<file path="src/rtl/mult_sequenciador.sv">
// Operand sequencer for the 4x4 shift-add multiplier: pair FIFO, issue FSM, result slot and watchdog.
// Optional result accumulator enabled by defining MULT_SEQ_ACCUM_EN.
module mult_sequenciador #(
  parameter int FIFO_DEPTH = 4,
  parameter int TIMEOUT    = 31
) (
  input  logic                        Clk,
  input  logic                        Rst,
  input  logic                        In_Valid,
  output logic                        In_Ready,
  input  logic [3:0]                  In_A,
  input  logic [3:0]                  In_B,
  output logic                        Mul_St,
  output logic [3:0]                  Mul_A,
  output logic [3:0]                  Mul_B,
  input  logic                        Mul_Done,
  input  logic                        Mul_Idle,
  input  logic [7:0]                  Mul_Produto,
  input  logic                        Acc_Clr,
  output logic                        Out_Valid,
  input  logic                        Out_Ready,
  output logic [11:0]                 Out_Dado,
  output logic [$clog2(FIFO_DEPTH):0] Count,
  output logic                        Busy,
  output logic                        Timeout_Err
);

  localparam int PW = $clog2(FIFO_DEPTH);
  localparam int CW = PW + 1;
  localparam logic [CW-1:0] DEPTH_C   = CW'(FIFO_DEPTH);
  localparam logic [7:0]    TIMEOUT_C = 8'(TIMEOUT);

  typedef enum logic [1:0] {
    ST_IDLE  = 2'd0,
    ST_START = 2'd1,
    ST_WAIT  = 2'd2
  } state_t;

  state_t        state_r;
  logic [3:0]    mem_a_r [FIFO_DEPTH];
  logic [3:0]    mem_b_r [FIFO_DEPTH];
  logic [PW-1:0] wr_ptr_r;
  logic [PW-1:0] rd_ptr_r;
  logic [7:0]    wd_r;
  logic          done_q_r;
  logic          push_s;
  logic          pop_s;
  logic          done_edge_s;
  logic          capture_s;
  logic [11:0]   result_s;

  // In_Ready looks only at the current occupancy, so a full FIFO never admits a push on a pop edge.
  assign In_Ready    = !Rst && (Count < DEPTH_C);
  assign Busy        = (state_r != ST_IDLE) || (Count != {CW{1'b0}});
  assign push_s      = In_Valid && In_Ready;
  assign pop_s       = (state_r == ST_IDLE) && (Count != {CW{1'b0}}) && Mul_Idle && !Out_Valid;
  assign done_edge_s = Mul_Done && !done_q_r;
  assign capture_s   = (state_r == ST_WAIT) && done_edge_s;

`ifdef MULT_SEQ_ACCUM_EN
  logic [11:0] acc_r;
  logic [11:0] acc_base_s;

  // Clear takes effect before the add when both land on the same edge.
  always_comb begin
    if (Acc_Clr) begin
      acc_base_s = 12'd0;
    end else begin
      acc_base_s = acc_r;
    end
    result_s = acc_base_s + {4'd0, Mul_Produto};
  end

  // Accumulator register, wraps modulo 4096.
  always_ff @(posedge Clk) begin
    if (Rst) begin
      acc_r <= 12'd0;
    end else if (capture_s) begin
      acc_r <= result_s;
    end else if (Acc_Clr) begin
      acc_r <= 12'd0;
    end else begin
      acc_r <= acc_r;
    end
  end
`else
  logic acc_clr_unused_s;

  assign acc_clr_unused_s = Acc_Clr;
  assign result_s         = {4'd0, Mul_Produto};
`endif

  // FIFO storage; only ever read behind a written slot, so it carries no reset.
  always_ff @(posedge Clk) begin
    if (push_s) begin
      mem_a_r[wr_ptr_r] <= In_A;
      mem_b_r[wr_ptr_r] <= In_B;
    end
  end

  // FIFO pointers and occupancy.
  always_ff @(posedge Clk) begin
    if (Rst) begin
      wr_ptr_r <= {PW{1'b0}};
      rd_ptr_r <= {PW{1'b0}};
      Count    <= {CW{1'b0}};
    end else begin
      if (push_s) begin
        wr_ptr_r <= wr_ptr_r + PW'(1);
      end
      if (pop_s) begin
        rd_ptr_r <= rd_ptr_r + PW'(1);
      end
      case ({push_s, pop_s})
        2'b10:   Count <= Count + CW'(1);
        2'b01:   Count <= Count - CW'(1);
        default: Count <= Count;
      endcase
    end
  end

  // Done history; resets high so a Done still asserted out of reset is not seen as an edge.
  always_ff @(posedge Clk) begin
    if (Rst) begin
      done_q_r <= 1'b1;
    end else begin
      done_q_r <= Mul_Done;
    end
  end

  // Issue FSM with watchdog, result slot and sticky timeout flag.
  always_ff @(posedge Clk) begin
    if (Rst) begin
      state_r     <= ST_IDLE;
      Mul_St      <= 1'b0;
      Mul_A       <= 4'd0;
      Mul_B       <= 4'd0;
      Out_Valid   <= 1'b0;
      Out_Dado    <= 12'd0;
      Timeout_Err <= 1'b0;
      wd_r        <= 8'd0;
    end else begin
      Mul_St <= 1'b0;
      if (Out_Valid && Out_Ready) begin
        Out_Valid <= 1'b0;
      end
      case (state_r)
        ST_IDLE: begin
          wd_r <= 8'd0;
          if (pop_s) begin
            Mul_A   <= mem_a_r[rd_ptr_r];
            Mul_B   <= mem_b_r[rd_ptr_r];
            Mul_St  <= 1'b1;
            state_r <= ST_START;
          end
        end
        ST_START: begin
          wd_r    <= 8'd0;
          state_r <= ST_WAIT;
        end
        ST_WAIT: begin
          if (done_edge_s) begin
            Out_Dado  <= result_s;
            Out_Valid <= 1'b1;
            wd_r      <= 8'd0;
            state_r   <= ST_IDLE;
          end else if ((wd_r + 8'd1) == TIMEOUT_C) begin
            Timeout_Err <= 1'b1;
            wd_r        <= 8'd0;
            state_r     <= ST_IDLE;
          end else begin
            wd_r <= wd_r + 8'd1;
          end
        end
        default: begin
          state_r <= ST_IDLE;
        end
      endcase
    end
  end

endmodule

</file>
<file path="config.mk">
export PLATFORM = asap7
export DESIGN_NAME = mult_sequenciador
export DESIGN_NICKNAME = d
export VERILOG_FILES = /design/src/rtl/mult_sequenciador.sv
export SDC_FILE = /design/constraint.sdc
export NUM_CORES = 1
export LEC_CHECK = 0
export ABC_AREA = 1
export BUFFER_PORTS_ARGS = -buffer_cell BUFx2_ASAP7_75t_R
export CORE_MARGIN = 1
export CORE_UTILIZATION = 60
export CORNER = TC
export DETAILED_ROUTE_END_ITERATION = 8
export GPL_ROUTABILITY_DRIVEN = 0
export PLACE_DENSITY = 0.84
export SLEW_MARGIN = 0
export SYNTH_ARGS = -nofsm -noshare
export SYNTH_HDL_FRONTEND = slang
export SYNTH_SLANG_ARGS = --single-unit
</file>
<file path="constraint.sdc">
# times in ps, capacitances in fF
create_clock -name Clk -period 590 [get_ports Clk]
set_input_delay 0 -clock Clk [delete_from_list [all_inputs] [get_ports Clk]]
set_output_delay 0 -clock Clk [all_outputs]
set_load 0.5 [all_outputs]
</file>
* Yosys cells after proc, flatten, opt, wreduce, memory -nomap -nowiden
Memories as Yosys holds them, arrays and structs flattened. A register that Yosys moved wholly into a read port is not among the register bits.
Index checks and enable logic that the tools add are counted.
** Word-level totals
- Bits in latches :: 0
- Output and inout port bits :: 28
- Register bits :: 29
- Memories :: 2
- Logic and storage cells :: 63
- Bits of input ports :: 23
- Memory bits (read-only) :: 0
- RAM bits :: 32
** Memories
- mem_a_r :: depth 4, bits a word 4, read ports 1, clocked after memory_dff 1, write ports 1, RTL line 40 : logic [3:0] mem_a_r [FIFO_DEPTH];
- mem_b_r :: depth 4, bits a word 4, read ports 1, clocked after memory_dff 1, write ports 1, RTL line 41 : logic [3:0] mem_b_r [FIFO_DEPTH];
** Operators by class
- Multipliers :: 0
- Reductions and logical operators :: 22
- Shifts and indexed selects :: 0
- Bitwise gates (word level) :: 2
- Equal/unequal tests :: 7
- Order comparisons :: 1
- Div/mod/pow operators :: 0
- Mux-type cells :: 14
- $add $sub $neg :: 5
** Operators with widths (number)
- $mux 8 :: 2
- $pmux 8 s2 :: 1
- $add 8x1->8 const B :: 1
- $eq 8x5->1 const B :: 1
- $logic_and 1x1->1 :: 7
- $mux 1 :: 6
- $mux 2 :: 3
- $pmux 2 s3 :: 1
- $pmux 3 s2 :: 1
- $reduce_and 2->1 :: 3
- $reduce_bool 2->1 :: 3
- $add 2x1->2 const B :: 2
- $eq 2x1->1 const B :: 2
- $eq 2x2->1 const B :: 2
- $reduce_or 2->1 :: 2
- $add 3x1->3 const B :: 1
- $logic_not 1->1 :: 3
- $lt 3x3->1 const B :: 1
- $ne 3x2->1 const B :: 1
- $reduce_and 3->1 :: 1
- $reduce_bool 3->1 :: 1
- $sub 3x1->3 const B :: 1
- $logic_not 2->1 :: 1
- $ne 2x2->1 const B :: 1
- 2 further kinds :: 3

* Longest topological paths before layout
Gate-level depths: netlist (run 1).
- Word-level depth :: 6
- Gate-level depth with buffers :: 7
- Depth with buffers taken out :: 7

* Worst setup path before layout (run 1)
OpenSTA, ideal clock, no wires.
- Path kind :: reg-to-reg
- Start :: register wd_r[0]
- End :: register state_r[1]
- Arrival time :: 217.5 ps
- Clock period less this slack :: 238.8 ps
- Cell stages (with the launch flop) :: 7
- Path slack :: 351.2 ps
- Cell sequence :: DFFHQNx1 > NOR3x2 > NAND3x2 > NOR3x1 > NOR2x1 > OAI21x1 > AOI21x1
** On the way
- Longest elaborated chain between the ends :: 4
** Ends and longest elaborated chain
- start: declaration :: RTL line 44 : logic [7:0] wd_r;
- start signal: assignment :: RTL line 172 : wd_r <= wd_r + 8'd1;
- $add 8x1->8 :: RTL line 167 : end else if ((wd_r + 8'd1) == TIMEOUT_C) begin
- $eq 8x5->1 :: RTL line 167
- $ne 3x2->1 (no line)
- $reduce_and 2->1 (no line)
- end signal: assignment :: RTL line 166 : state_r <= ST_IDLE;
- end signal: assignment :: RTL line 170 : state_r <= ST_IDLE;
- end signal: assignment :: RTL line 176 : state_r <= ST_IDLE;
- end: declaration :: RTL line 39 : state_t state_r;
Every way passes these cells.
A chain may end at the register's enable or synchronous reset.

==> out/results.tsv, run 1 <==
metric	value	unit
Post-Synthesis Cell Area	47.55	sq um
time the worst path needs with I/O delays and setup	314.6	ps
count of non-filler cells in the finished layout	538	
via total after detailed routing	3399	
Placed Cells incl. Taps	454	
final number of hold-violating endpoints	0	
detail-routed net length per standard cell	1.584	um
ratio of total power to cell area	6707	nW/um^2
initial DRC count	70	
I/O Buffers	45	
die outline height	10.90	um
clock insertion delay at the later pin of the skew report	62	ps
type of origin of the critical path	flip-flop	
final-stage net count	493	
First-pass DRT Iterations	3	
Avg Cell Area, Syn	0.1306	sq um
share of flip-flops with an asynchronous set or reset	0	%
overall routed net length	852	um
category of the most critical setup path	reg2reg	
yosys synthesis warning count	1	
number of placement rows	32	
slew of the pin with the lowest slew margin	147.9	ps
CTS resizes	0	
starting utilization of the core area	62.14	%
Relative slew margins	53.78	%
Clock transition at path regs	31	ps
post-synthesis cell type with the largest combined area	DFFHQNx1_ASAP7_75t_R	
number of global-route vias before repair	3297	
total global routing track utilization	9.163	%
deepest clock path buffer count	2	
setup repair after global routing missed its margin	no	
peak fanout along the critical path	18	
commonest register cell after synthesis	DFFHQNx1_ASAP7_75t_R	
die outline width	10.90	um
sink count of the clock tree	69	
setup TNS	0	ps
overall power after layout	0.0003806	W
highest clock rate	3179	MHz
buffer type at the clock tree root	BUFx2_ASAP7_75t_R	
share of the clock period used by the worst path	53.32	%
TritonCTS clock tree	built	
Synth area leaders	DFFHQNx1_ASAP7_75t_R, AO21x1_ASAP7_75t_R, NOR2x1_ASAP7_75t_R	
post-CTS setup buffer count	0	
wire length of the first global-routing pass	1450	um
top cell type's share of synthesized area	42.32	%
Leak Pwr	48.23	nW
remaining antenna violation count after routing	0	
Antenna diodes	0	
largest net degree at the start of global routing	21	
result of the run	finished, final reports clean	
final setup violating endpoints	0	
Synth top cells by count	AO21x1_ASAP7_75t_R, DFFHQNx1_ASAP7_75t_R, NOR2x1_ASAP7_75t_R, INVx1_ASAP7_75t_R, NAND2x1_ASAP7_75t_R	
Area growth, synth to finish	19.35	%
detailed-route DRC error count	0	
most used routing layer	M2	
WP data arrival	365	ps
M4 global-route usage	2.307	%
max cap viols	0	
core region area	76.52	sq um
category of the worst setup path capture point	flip-flop	
vias per std cell	6.318	
share of cells above drive strength 1	39.87	%
maximum vdd ir drop	0.001694	V
library cells used by synthesis	35	
worst hold-check path type	in2reg	
number of top-level design ports	51	
global-route track usage on M2	20.21	%
Setup Skew	4.626	ps
global route overflow	0	
Critical Path RT	641	ps
GRT M3 Usage	18.69	%
most repeated cell in the gate-level netlist after synthesis	AO21x1_ASAP7_75t_R	
HPWL reported at the end of detailed placement	526.4	um
register bit total from synthesis	69	
synthesized instance count	364	
fraction of the yosys area taken by sequential cells	42.32	%
die area	118.8	sq um
H-tree levels	3	
cts bufs inserted	9	
count of final max-slew check failures	0	
## worst max-delay path, stage by stage, from the launching register on
cell,delay (ps)
DFFHQNx1_ASAP7_75t_R,111
INVx1_ASAP7_75t_R,88
AO21x1_ASAP7_75t_R,42
AO21x1_ASAP7_75t_R,24
NAND2x1_ASAP7_75t_R,12
OA21x2_ASAP7_75t_R,22
## kinds of logic (layout without fill, tap and decap cells)
kind of cell / after synthesis / after routing / share of synthesized area (%)
AND/OR/NAND/NOR: 106 / 106 / 22.72
other: 1 / 4 / 0.09200
AO/OA/AOI/OAI: 122 / 122 / 25.11
buffers and inverters: 65 / 172 / 9.414
flip-flops: 69 / 69 / 42.32
XOR/XNOR: 1 / 1 / 0.3373
## flip-flops by register name, summed over array words and instances (netlist names), 3 cells and up
name and cells:
Mul_B 4, mem_a_r 16, wd_r 8, Out_Dado 8
Mul_A 4, mem_b_r 16, Count 3
## cell type report
class	instances	area [sq um]
inverter	43	2.012
timing repair buffer	114	8.311
tie	4	0.1750
multi-input combinational	229	22.91
sequential	69	20.12
tap	64	1.866
clock buffer	15	1.356
fill	380	19.77
## worst paths after layout
kind	cells past startpoint	from	endpoint	slack, ps
max	5	rd_ptr_r[1]$_SDFFE_PP0P_	Mul_B[2]$_SDFFE_PP0P_	275
max reg2reg	5	rd_ptr_r[1]$_SDFFE_PP0P_	Mul_B[2]$_SDFFE_PP0P_	275
min	5	In_Valid	wr_ptr_r[0]$_SDFFE_PP0P_	7
min reg2reg	1	Timeout_Err$_SDFFE_PP0P_	Timeout_Err$_SDFFE_PP0P_	53
## metrics by stage
stage	worst slack (ps)	hold slack (ps)	instance area, sq um	util (%)
floorplan	351.2	8.198	47.68	-
global placement	279.3	29.03	50.36	65.82
detailed placement	278.8	29.78	50.36	65.82
CTS	279.1	6.645	56.75	74.16
global route	267.5	4.305	56.75	74.16
finish	275.4	7.163	56.75	74.16
## power by group
part           total [W]  switching (W)  internal, W
Combinational   0.000107      0.0000444    0.0000625
Clock          0.0000805      0.0000457    0.0000348
Sequential      0.000193      0.0000173     0.000176
Total           0.000381       0.000107     0.000273
## cell usage in the layout, fill, tap and decap left out, types with 4 or more instances in the layout
| master | Yosys | routed |
|---|---|---|
| BUFx2_ASAP7_75t_R | 9 | 125 |
| AO21x1_ASAP7_75t_R | 71 | 71 |
| DFFHQNx1_ASAP7_75t_R | 69 | 69 |
| NOR2x1_ASAP7_75t_R | 39 | 39 |
| INVx1_ASAP7_75t_R | 38 | 38 |
| NAND2x1_ASAP7_75t_R | 21 | 21 |
| AOI21x1_ASAP7_75t_R | 18 | 18 |
| OA21x2_ASAP7_75t_R | 17 | 17 |
| AND2x2_ASAP7_75t_R | 11 | 11 |
| AND3x1_ASAP7_75t_R | 9 | 9 |
| OA211x2_ASAP7_75t_R | 8 | 8 |
| OR3x1_ASAP7_75t_R | 5 | 5 |
| NOR2x2_ASAP7_75t_R | 5 | 5 |
| OAI21x1_ASAP7_75t_R | 4 | 4 |
| TIELOx1_ASAP7_75t_R | 1 | 4 |
## repair_timing
item                       4_1_cts  5_1_grt
setup endpoints to repair        0        0
hold endpoints to repair        60        0
hold buffers                    69        0
## layer usage
metal / part of all wire [%] / routed length (um) / up-vias
M1: - / - / 1393
M2: 40 / 338 / 1807
M3: 49 / 419 / 170
M4: 7.9 / 67 / 29
M5: 3.1 / 26 / 0
M6: 0 / 0 / 0
M7: 0 / 0 / -
Power figures use the tool's default switching activity.
==> run 2, diff against run 1 <==
--- a/config.mk
+++ b/config.mk
@@ -8,11 +8,11 @@
 export ABC_AREA = 1
 export BUFFER_PORTS_ARGS = -buffer_cell BUFx2_ASAP7_75t_R
 export CORE_MARGIN = 1
-export CORE_UTILIZATION = 60
+export CORE_UTILIZATION = 52
 export CORNER = TC
 export DETAILED_ROUTE_END_ITERATION = 8
 export GPL_ROUTABILITY_DRIVEN = 0
-export PLACE_DENSITY = 0.84
+export PLACE_DENSITY = 0.78
 export SLEW_MARGIN = 0
 export SYNTH_ARGS = -nofsm -noshare
 export SYNTH_HDL_FRONTEND = slang
==> constraint.sdc (replaced) <==
# times in ps, capacitances in fF
create_clock -name Clk -period 280 [get_ports Clk]
set_input_delay 0 -clock Clk [delete_from_list [all_inputs] [get_ports Clk]]
set_output_delay 0 -clock Clk [all_outputs]
set_load 0.5 [all_outputs]
==> out/results.tsv, run 2 (same netlist as run 1, synthesis figures left out) <==
metric	value	unit	change
WP data arrival	308	ps	-57 ps
count of final max-slew check failures	0		unchanged
depth of the worst register-to-register path	7		+2
clock insertion delay at the later pin of the skew report	66	ps	+4 ps
final setup violating endpoints	0		unchanged
TritonCTS clock tree	built		
setup repair after global routing missed its margin	no		
I/O Buffers	45		unchanged
Most Frequent Cell on Critical Path	OA21x2_ASAP7_75t_R		
Clock transition at path regs	40	ps	+9 ps
slew of the pin with the lowest slew margin	121.3	ps	-26.61 ps
maximum vdd ir drop	0.005245	V	+210%
launch point of the critical path	Count[0]$_SDFFE_PP0P_		
vias per std cell	5.977		-5.4%
largest net degree at the start of global routing	20		-4.8%
initial DRC count	35		-50%
Leak Pwr	51.00	nW	+5.7%
cell family contributing the most delay on the critical path	simple AND/OR/NAND/NOR gates		
type of origin of the critical path	flip-flop		
peak fanout along the critical path	12		-6
Antenna diodes	0		unchanged
Critical Path, Cell by Cell	AND3x1, INVx1, NAND2x2, INVx3, NAND2x1, OA21x2, OA21x2		
worst hold-check path type	in2reg		
category of the worst setup path capture point	flip-flop		
Critical path buffers and inverters	2		+1
remaining antenna violation count after routing	0		unchanged
share of the clock period used by the worst path	91.50	%	+38 points
HPWL reported at the end of detailed placement	537.3	um	+2.1%
die outline height	11.56	um	+6.1%
global route overflow	0		unchanged
Critical Path RT	332	ps	-309 ps
result of the run	finished, final reports clean		
Post-Route Hold Slack	4.227	ps	-2.936 ps
highest clock rate	3903	MHz	+23%
number of top-level design ports	51		unchanged
setup TNS	0	ps	unchanged
detailed-route DRC error count	0		unchanged
detail-routed net length per standard cell	1.506	um	-4.9%
final number of hold-violating endpoints	0		unchanged
overall routed net length	845	um	-0.82%
cts bufs inserted	9		unchanged
via total after detailed routing	3353		-1.4%
critical path depth	7		+2
critical-path cell with the highest stage delay	DFFHQNx1_ASAP7_75t_R		
R2R Path End	rd_ptr_r[1]$_SDFFE_PP0P_		
Area growth, synth to finish	23.15	%	
core region area	89.81	sq um	+17%
die outline width	11.56	um	+6.1%
number of global-route vias before repair	3334		+1.1%
minimum setup slack among reg-to-reg paths	24	ps	-252 ps
number of placement rows	35		+9.4%
time the worst path needs with I/O delays and setup	256.2	ps	-58.42 ps
deepest clock path buffer count	2		unchanged
final-stage net count	509		+3.2%
Top Registers	mem_a_r x16, mem_b_r x16		
Relative slew margins	62.10	%	+8.3 points
critical path's largest stage delay	69	ps	-42 ps
H-tree levels	3		unchanged
ratio of total power to cell area	14250	nW/um^2	+110%
beginning of the worst register-to-register path	Count[0]$_SDFFE_PP0P_		
most frequent cells in the layout	BUFx2_ASAP7_75t_R, AO21x1_ASAP7_75t_R, DFFHQNx1_ASAP7_75t_R		
post-CTS setup buffer count	0		unchanged
max cap viols	0		unchanged
total global routing track utilization	8.125	%	-1.0 points
category of the most critical setup path	reg2reg		
share of cells above drive strength 1	41.96	%	+2.1 points
die area	133.7	sq um	+12%
Setup Skew	7.006	ps	+2.381 ps
wire length of the first global-routing pass	1444	um	-0.41%
CP Capture Point	rd_ptr_r[1]$_SDFFE_PP0P_		
sink count of the clock tree	69		unchanged
buffer type at the clock tree root	BUFx2_ASAP7_75t_R		
leading cell type in the layout, fill and taps excluded	BUFx2_ASAP7_75t_R		
starting utilization of the core area	52.94	%	-9.2 points
First-pass DRT Iterations	2		-1
==> run 2: cell count changes in the layout (fill, tap and decap cells not counted), sizes merged <==
| cell | change |
|---|---|
| BUF | +12 |
| INV | +5 |
==> run 2: layer usage <==
layer,vias up,global-route usage (%),routed length [um]
M4,25,2.943,67
M6,0,0,0
M5,0,2.248,20
M3,159,16.68,411
M1,1425,-,-
M7,-,0,0
M2,1744,17.72,345
==> run 2: area by class of cell <==
type	instances	area, sq um
clock buffer	11	1.166
clock inverter	5	0.4957
fill	468	31.26
inverter	43	2.012
multi-input combinational	229	22.91
sequential	69	20.12
tap	70	2.041
tie	4	0.1750
timing repair buffer	130	9.637
==> run 2: timing repair <==
action	CTS	global route
gates resized for setup	0	0
endpoints found under the hold margin	64	7
hold buffers	70	4
==> run 2: through the flow <==
| step | total power, W | setup WS [ps] | instances | utilization [%] | area [sq um] |
|---|---|---|---|---|---|
| finish | 0.0008342 | 23.81 | 561 | 65.19 | 58.55 |
| global route | 0.0008610 | 11.30 | 561 | 65.19 | 58.55 |
| CTS | 0.0008349 | 22.48 | 557 | 64.87 | 58.26 |
| detailed placement | 0.0006251 | 25.39 | 471 | 57.34 | 51.50 |
| global placement | 0.0006235 | 27.69 | 471 | 57.34 | 51.50 |
| floorplan | 0.0005948 | 41.20 | 367 | - | 47.68 |
==> run 2: worst register-to-register path, delay by kind of cell (launching register included) <==
family | cells | stage delay [ps]
flops | 1 | 69
compound gates | 2 | 49
simple gates | 3 | 82
buf+inv | 2 | 44
==> run 2: how the worst min path moves through the flow <==
stage | startpoint | to | slack (ps) | cells past startpoint
after floorplan | In_A[2] | mem_a_r[0][2]$_DFFE_PP_ | 8 | 1
after global placement | Mul_Done | done_q_r$_SDFF_PP1_ | 29 | 2
after detailed placement | Mul_Done | done_q_r$_SDFF_PP1_ | 30 | 2
after CTS | In_A[3] | mem_a_r[0][3]$_DFFE_PP_ | 0.5 | 5
after global routing | In_A[0] | mem_a_r[0][0]$_DFFE_PP_ | 0.1 | 5
final | In_A[1] | mem_a_r[1][1]$_DFFE_PP_ | 4 | 5
==> run 2: report_power, final <==
| part | switching [W] | internal [W] | leakage [nW] |
|---|---|---|---|
| logic | 0.0000978 | 0.000136 | 33.6 |
| clock network | 0.000116 | 0.0000819 | 2.01 |
| registers | 0.0000327 | 0.000370 | 15.4 |
| total | 0.000246 | 0.000588 | 51.0 |
==> run 3, diff against run 2 <==
--- a/config.mk
+++ b/config.mk
@@ -12,6 +12,7 @@
 export CORNER = TC
 export DETAILED_ROUTE_END_ITERATION = 8
 export GPL_ROUTABILITY_DRIVEN = 0
+export HOLD_SLACK_MARGIN = 6.0
 export PLACE_DENSITY = 0.78
 export SLEW_MARGIN = 0
 export SYNTH_ARGS = -nofsm -noshare
==> out/results.tsv, run 3 (same netlist as run 1, synthesis figures left out) <==
metric	value	unit	change
depth of the worst register-to-register path	7		unchanged
max cap viols	0		unchanged
minimum setup slack among reg-to-reg paths	24	ps	about the same
time the worst path needs with I/O delays and setup	256.0	ps	-0.2314 ps
maximum vdd ir drop	0.005237	V	-0.17%
wire length on M4	64	um	-4.5%
buffer type at the clock tree root	BUFx2_ASAP7_75t_R		
slew of the pin with the lowest slew margin	123.2	ps	+1.881 ps
post-route standard cell area excluding fillers	58.92	sq um	+0.62%
remaining antenna violation count after routing	0		unchanged
total M3 wirelength after detailed routing	417	um	+1.5%
final setup violating endpoints	0		unchanged
deepest clock path buffer count	2		unchanged
starting utilization of the core area	52.94	%	unchanged
Switch Pwr	0.0002465	W	+0.16%
HPWL reported at the end of detailed placement	537.3	um	unchanged
share of total power in sequential cells	48.2	%	about the same
core region area	89.81	sq um	unchanged
Min-Delay Startpoint	Rst		
number of placement rows	35		unchanged
vias per std cell	5.984		+0.12%
WP data arrival	308	ps	about the same
Critical Path RT	332	ps	about the same
beginning of the worst register-to-register path	Count[0]$_SDFFE_PP0P_		
TritonCTS clock tree	built		
category of the most critical setup path	reg2reg		
M2 Routed Length	351	um	+1.7%
R2R Path End	rd_ptr_r[1]$_SDFFE_PP0P_		
count of final max-slew check failures	0		unchanged
switch share	29.51	%	about the same
detailed-route DRC error count	0		unchanged
Power Internal	0.0005889	W	+0.15%
Antenna diodes	0		unchanged
detail-routed net length per standard cell	1.507	um	about the same
setup repair after global routing missed its margin	no		
cts bufs inserted	9		unchanged
H-tree levels	3		unchanged
number of global-route vias before repair	3407		+2.2%
result of the run	finished, final reports clean		
Area growth, synth to finish	23.92	%	
leading cell type in the layout, fill and taps excluded	BUFx2_ASAP7_75t_R		
cell area after placement	51.50	sq um	unchanged
final-stage net count	514		+0.98%
die outline width	11.56	um	unchanged
sink count of the clock tree	69		unchanged
First-pass DRT Iterations	2		unchanged
largest net degree at the start of global routing	20		unchanged
Relative slew margins	61.51	%	-0.59 points
Clock transition at path regs	37	ps	-3 ps
most frequent cells in the layout	BUFx2_ASAP7_75t_R, AO21x1_ASAP7_75t_R, DFFHQNx1_ASAP7_75t_R		
ratio of total power to cell area	14180	nW/um^2	-0.47%
hold path cells	5		unchanged
via total after detailed routing	3387		+1.0%
final number of hold-violating endpoints	0		unchanged
post-CTS setup buffer count	0		unchanged
clock insertion delay at the later pin of the skew report	66	ps	about the same
share of the clock period used by the worst path	91.42	%	about the same
Leak Pwr	51.34	nW	+0.67%
share of cells above drive strength 1	42.54	%	+0.59 points
category of the worst setup path capture point	flip-flop		
wire length of the first global-routing pass	1471	um	+1.9%
type of origin of the critical path	flip-flop		
Filler Cells Inserted	472		+0.85%
peak fanout along the critical path	12		unchanged
total global routing track utilization	8.256	%	+0.13 points
worst hold-check path type	in2reg		
initial DRC count	28		-20%
I/O Buffers	45		unchanged
highest clock rate	3907	MHz	about the same
overall routed net length	853	um	+0.95%
setup TNS	0	ps	unchanged
worst hold path endpoint	rd_ptr_r[0]$_SDFFE_PP0P_		
Clk pwr share	23.6	%	about the same
die area	133.7	sq um	unchanged
Top Registers	mem_a_r x16, mem_b_r x16		
combinational share of power	28.2	%	about the same
number of top-level design ports	51		unchanged
Setup Skew	7.028	ps	+0.02212 ps
die outline height	11.56	um	unchanged
global route overflow	0		unchanged
share of the core filled with cells in the final layout	65.60	%	+0.41 points
-- run 3: cell types whose count changed in the layout (fill, tap and decap cells not counted), sizes merged --
| cell | delta |
|---|---|
| BUF | +5 |
-- run 3: layout make-up --
cell class                 instances  area (sq um)  share of cell area (%)
clock buffer                      11         1.166                   1.980
clock inverter                     5        0.4957                  0.8414
inverter                          43         2.012                   3.415
multi-input combinational        229         22.91                   38.88
sequential                        69         20.12                   34.15
tap                               70         2.041                   3.464
tie                                4        0.1750                  0.2970
timing repair buffer             135         10.00                   16.98
-- run 3: stage by stage --
step | setup WS (ps) | hold WS, ps | instances | power (W)
2_1_floorplan | 41.20 | 8.198 | 367 | 0.0005948
3_3_place_gp | 27.69 | 29.27 | 471 | 0.0006235
3_5_place_dp | 25.39 | 29.53 | 471 | 0.0006251
4_1_cts | 22.48 | 6.919 | 566 | 0.0008370
5_1_grt | 11.30 | 6.627 | 566 | 0.0008624
6_report | 24.04 | 10.57 | 566 | 0.0008355
-- run 3: worst max-delay path: stages, from the launching register on --
cell	delay, ps
DFFHQNx1_ASAP7_75t_R	69
AND3x1_ASAP7_75t_R	29
INVx1_ASAP7_75t_R	15
NAND2x2_ASAP7_75t_R	27
INVx3_ASAP7_75t_R	28
NAND2x1_ASAP7_75t_R	24
OA21x2_ASAP7_75t_R	28
OA21x2_ASAP7_75t_R	21
-- run 3: what timing repair did --
action | CTS | global route
gates resized for setup | 0 | 0
hold endpoints to repair | 67 | 0
hold buffers | 79 | 0
-- run 3: per-layer routing --
metal  vias to the layer above  part of all wire [%]  GRT usage [%]
M6                           0                     0              0
M5                           0                   2.3          2.248
M7                           -                     0              0
M4                          25                   7.5          2.913
M2                        1797                    41          17.91
M1                        1435                     -              -
M3                         130                    49          17.11
-- run 3: power by group through the flow --
| stage | Sequential [W] | Combinational (W) | Clock [W] |
|---|---|---|---|
| after floorplan | 0.000413 | 0.000182 | 0 |
| after global placement | 0.000416 | 0.000208 | 0 |
| after detailed placement | 0.000416 | 0.000209 | 0 |
| after CTS | 0.000403 | 0.000235 | 0.000199 |
| after global routing | 0.000406 | 0.000248 | 0.000208 |
| final | 0.000403 | 0.000235 | 0.000197 |
-- run 3: how the worst max path moves through the flow --
stage,from,endpoint,slack [ps],cells after the start
2_1_floorplan,wd_r[0]$_SDFFE_PP0P_,state_r[1]$_SDFFE_PP0P_,41,6
3_3_place_gp,Count[0]$_SDFFE_PP0P_,rd_ptr_r[1]$_SDFFE_PP0P_,28,7
3_5_place_dp,Count[0]$_SDFFE_PP0P_,rd_ptr_r[1]$_SDFFE_PP0P_,25,7
4_1_cts,Count[0]$_SDFFE_PP0P_,rd_ptr_r[1]$_SDFFE_PP0P_,22,7
5_1_grt,Count[0]$_SDFFE_PP0P_,rd_ptr_r[1]$_SDFFE_PP0P_,11,7
6_report,Count[0]$_SDFFE_PP0P_,rd_ptr_r[1]$_SDFFE_PP0P_,24,7
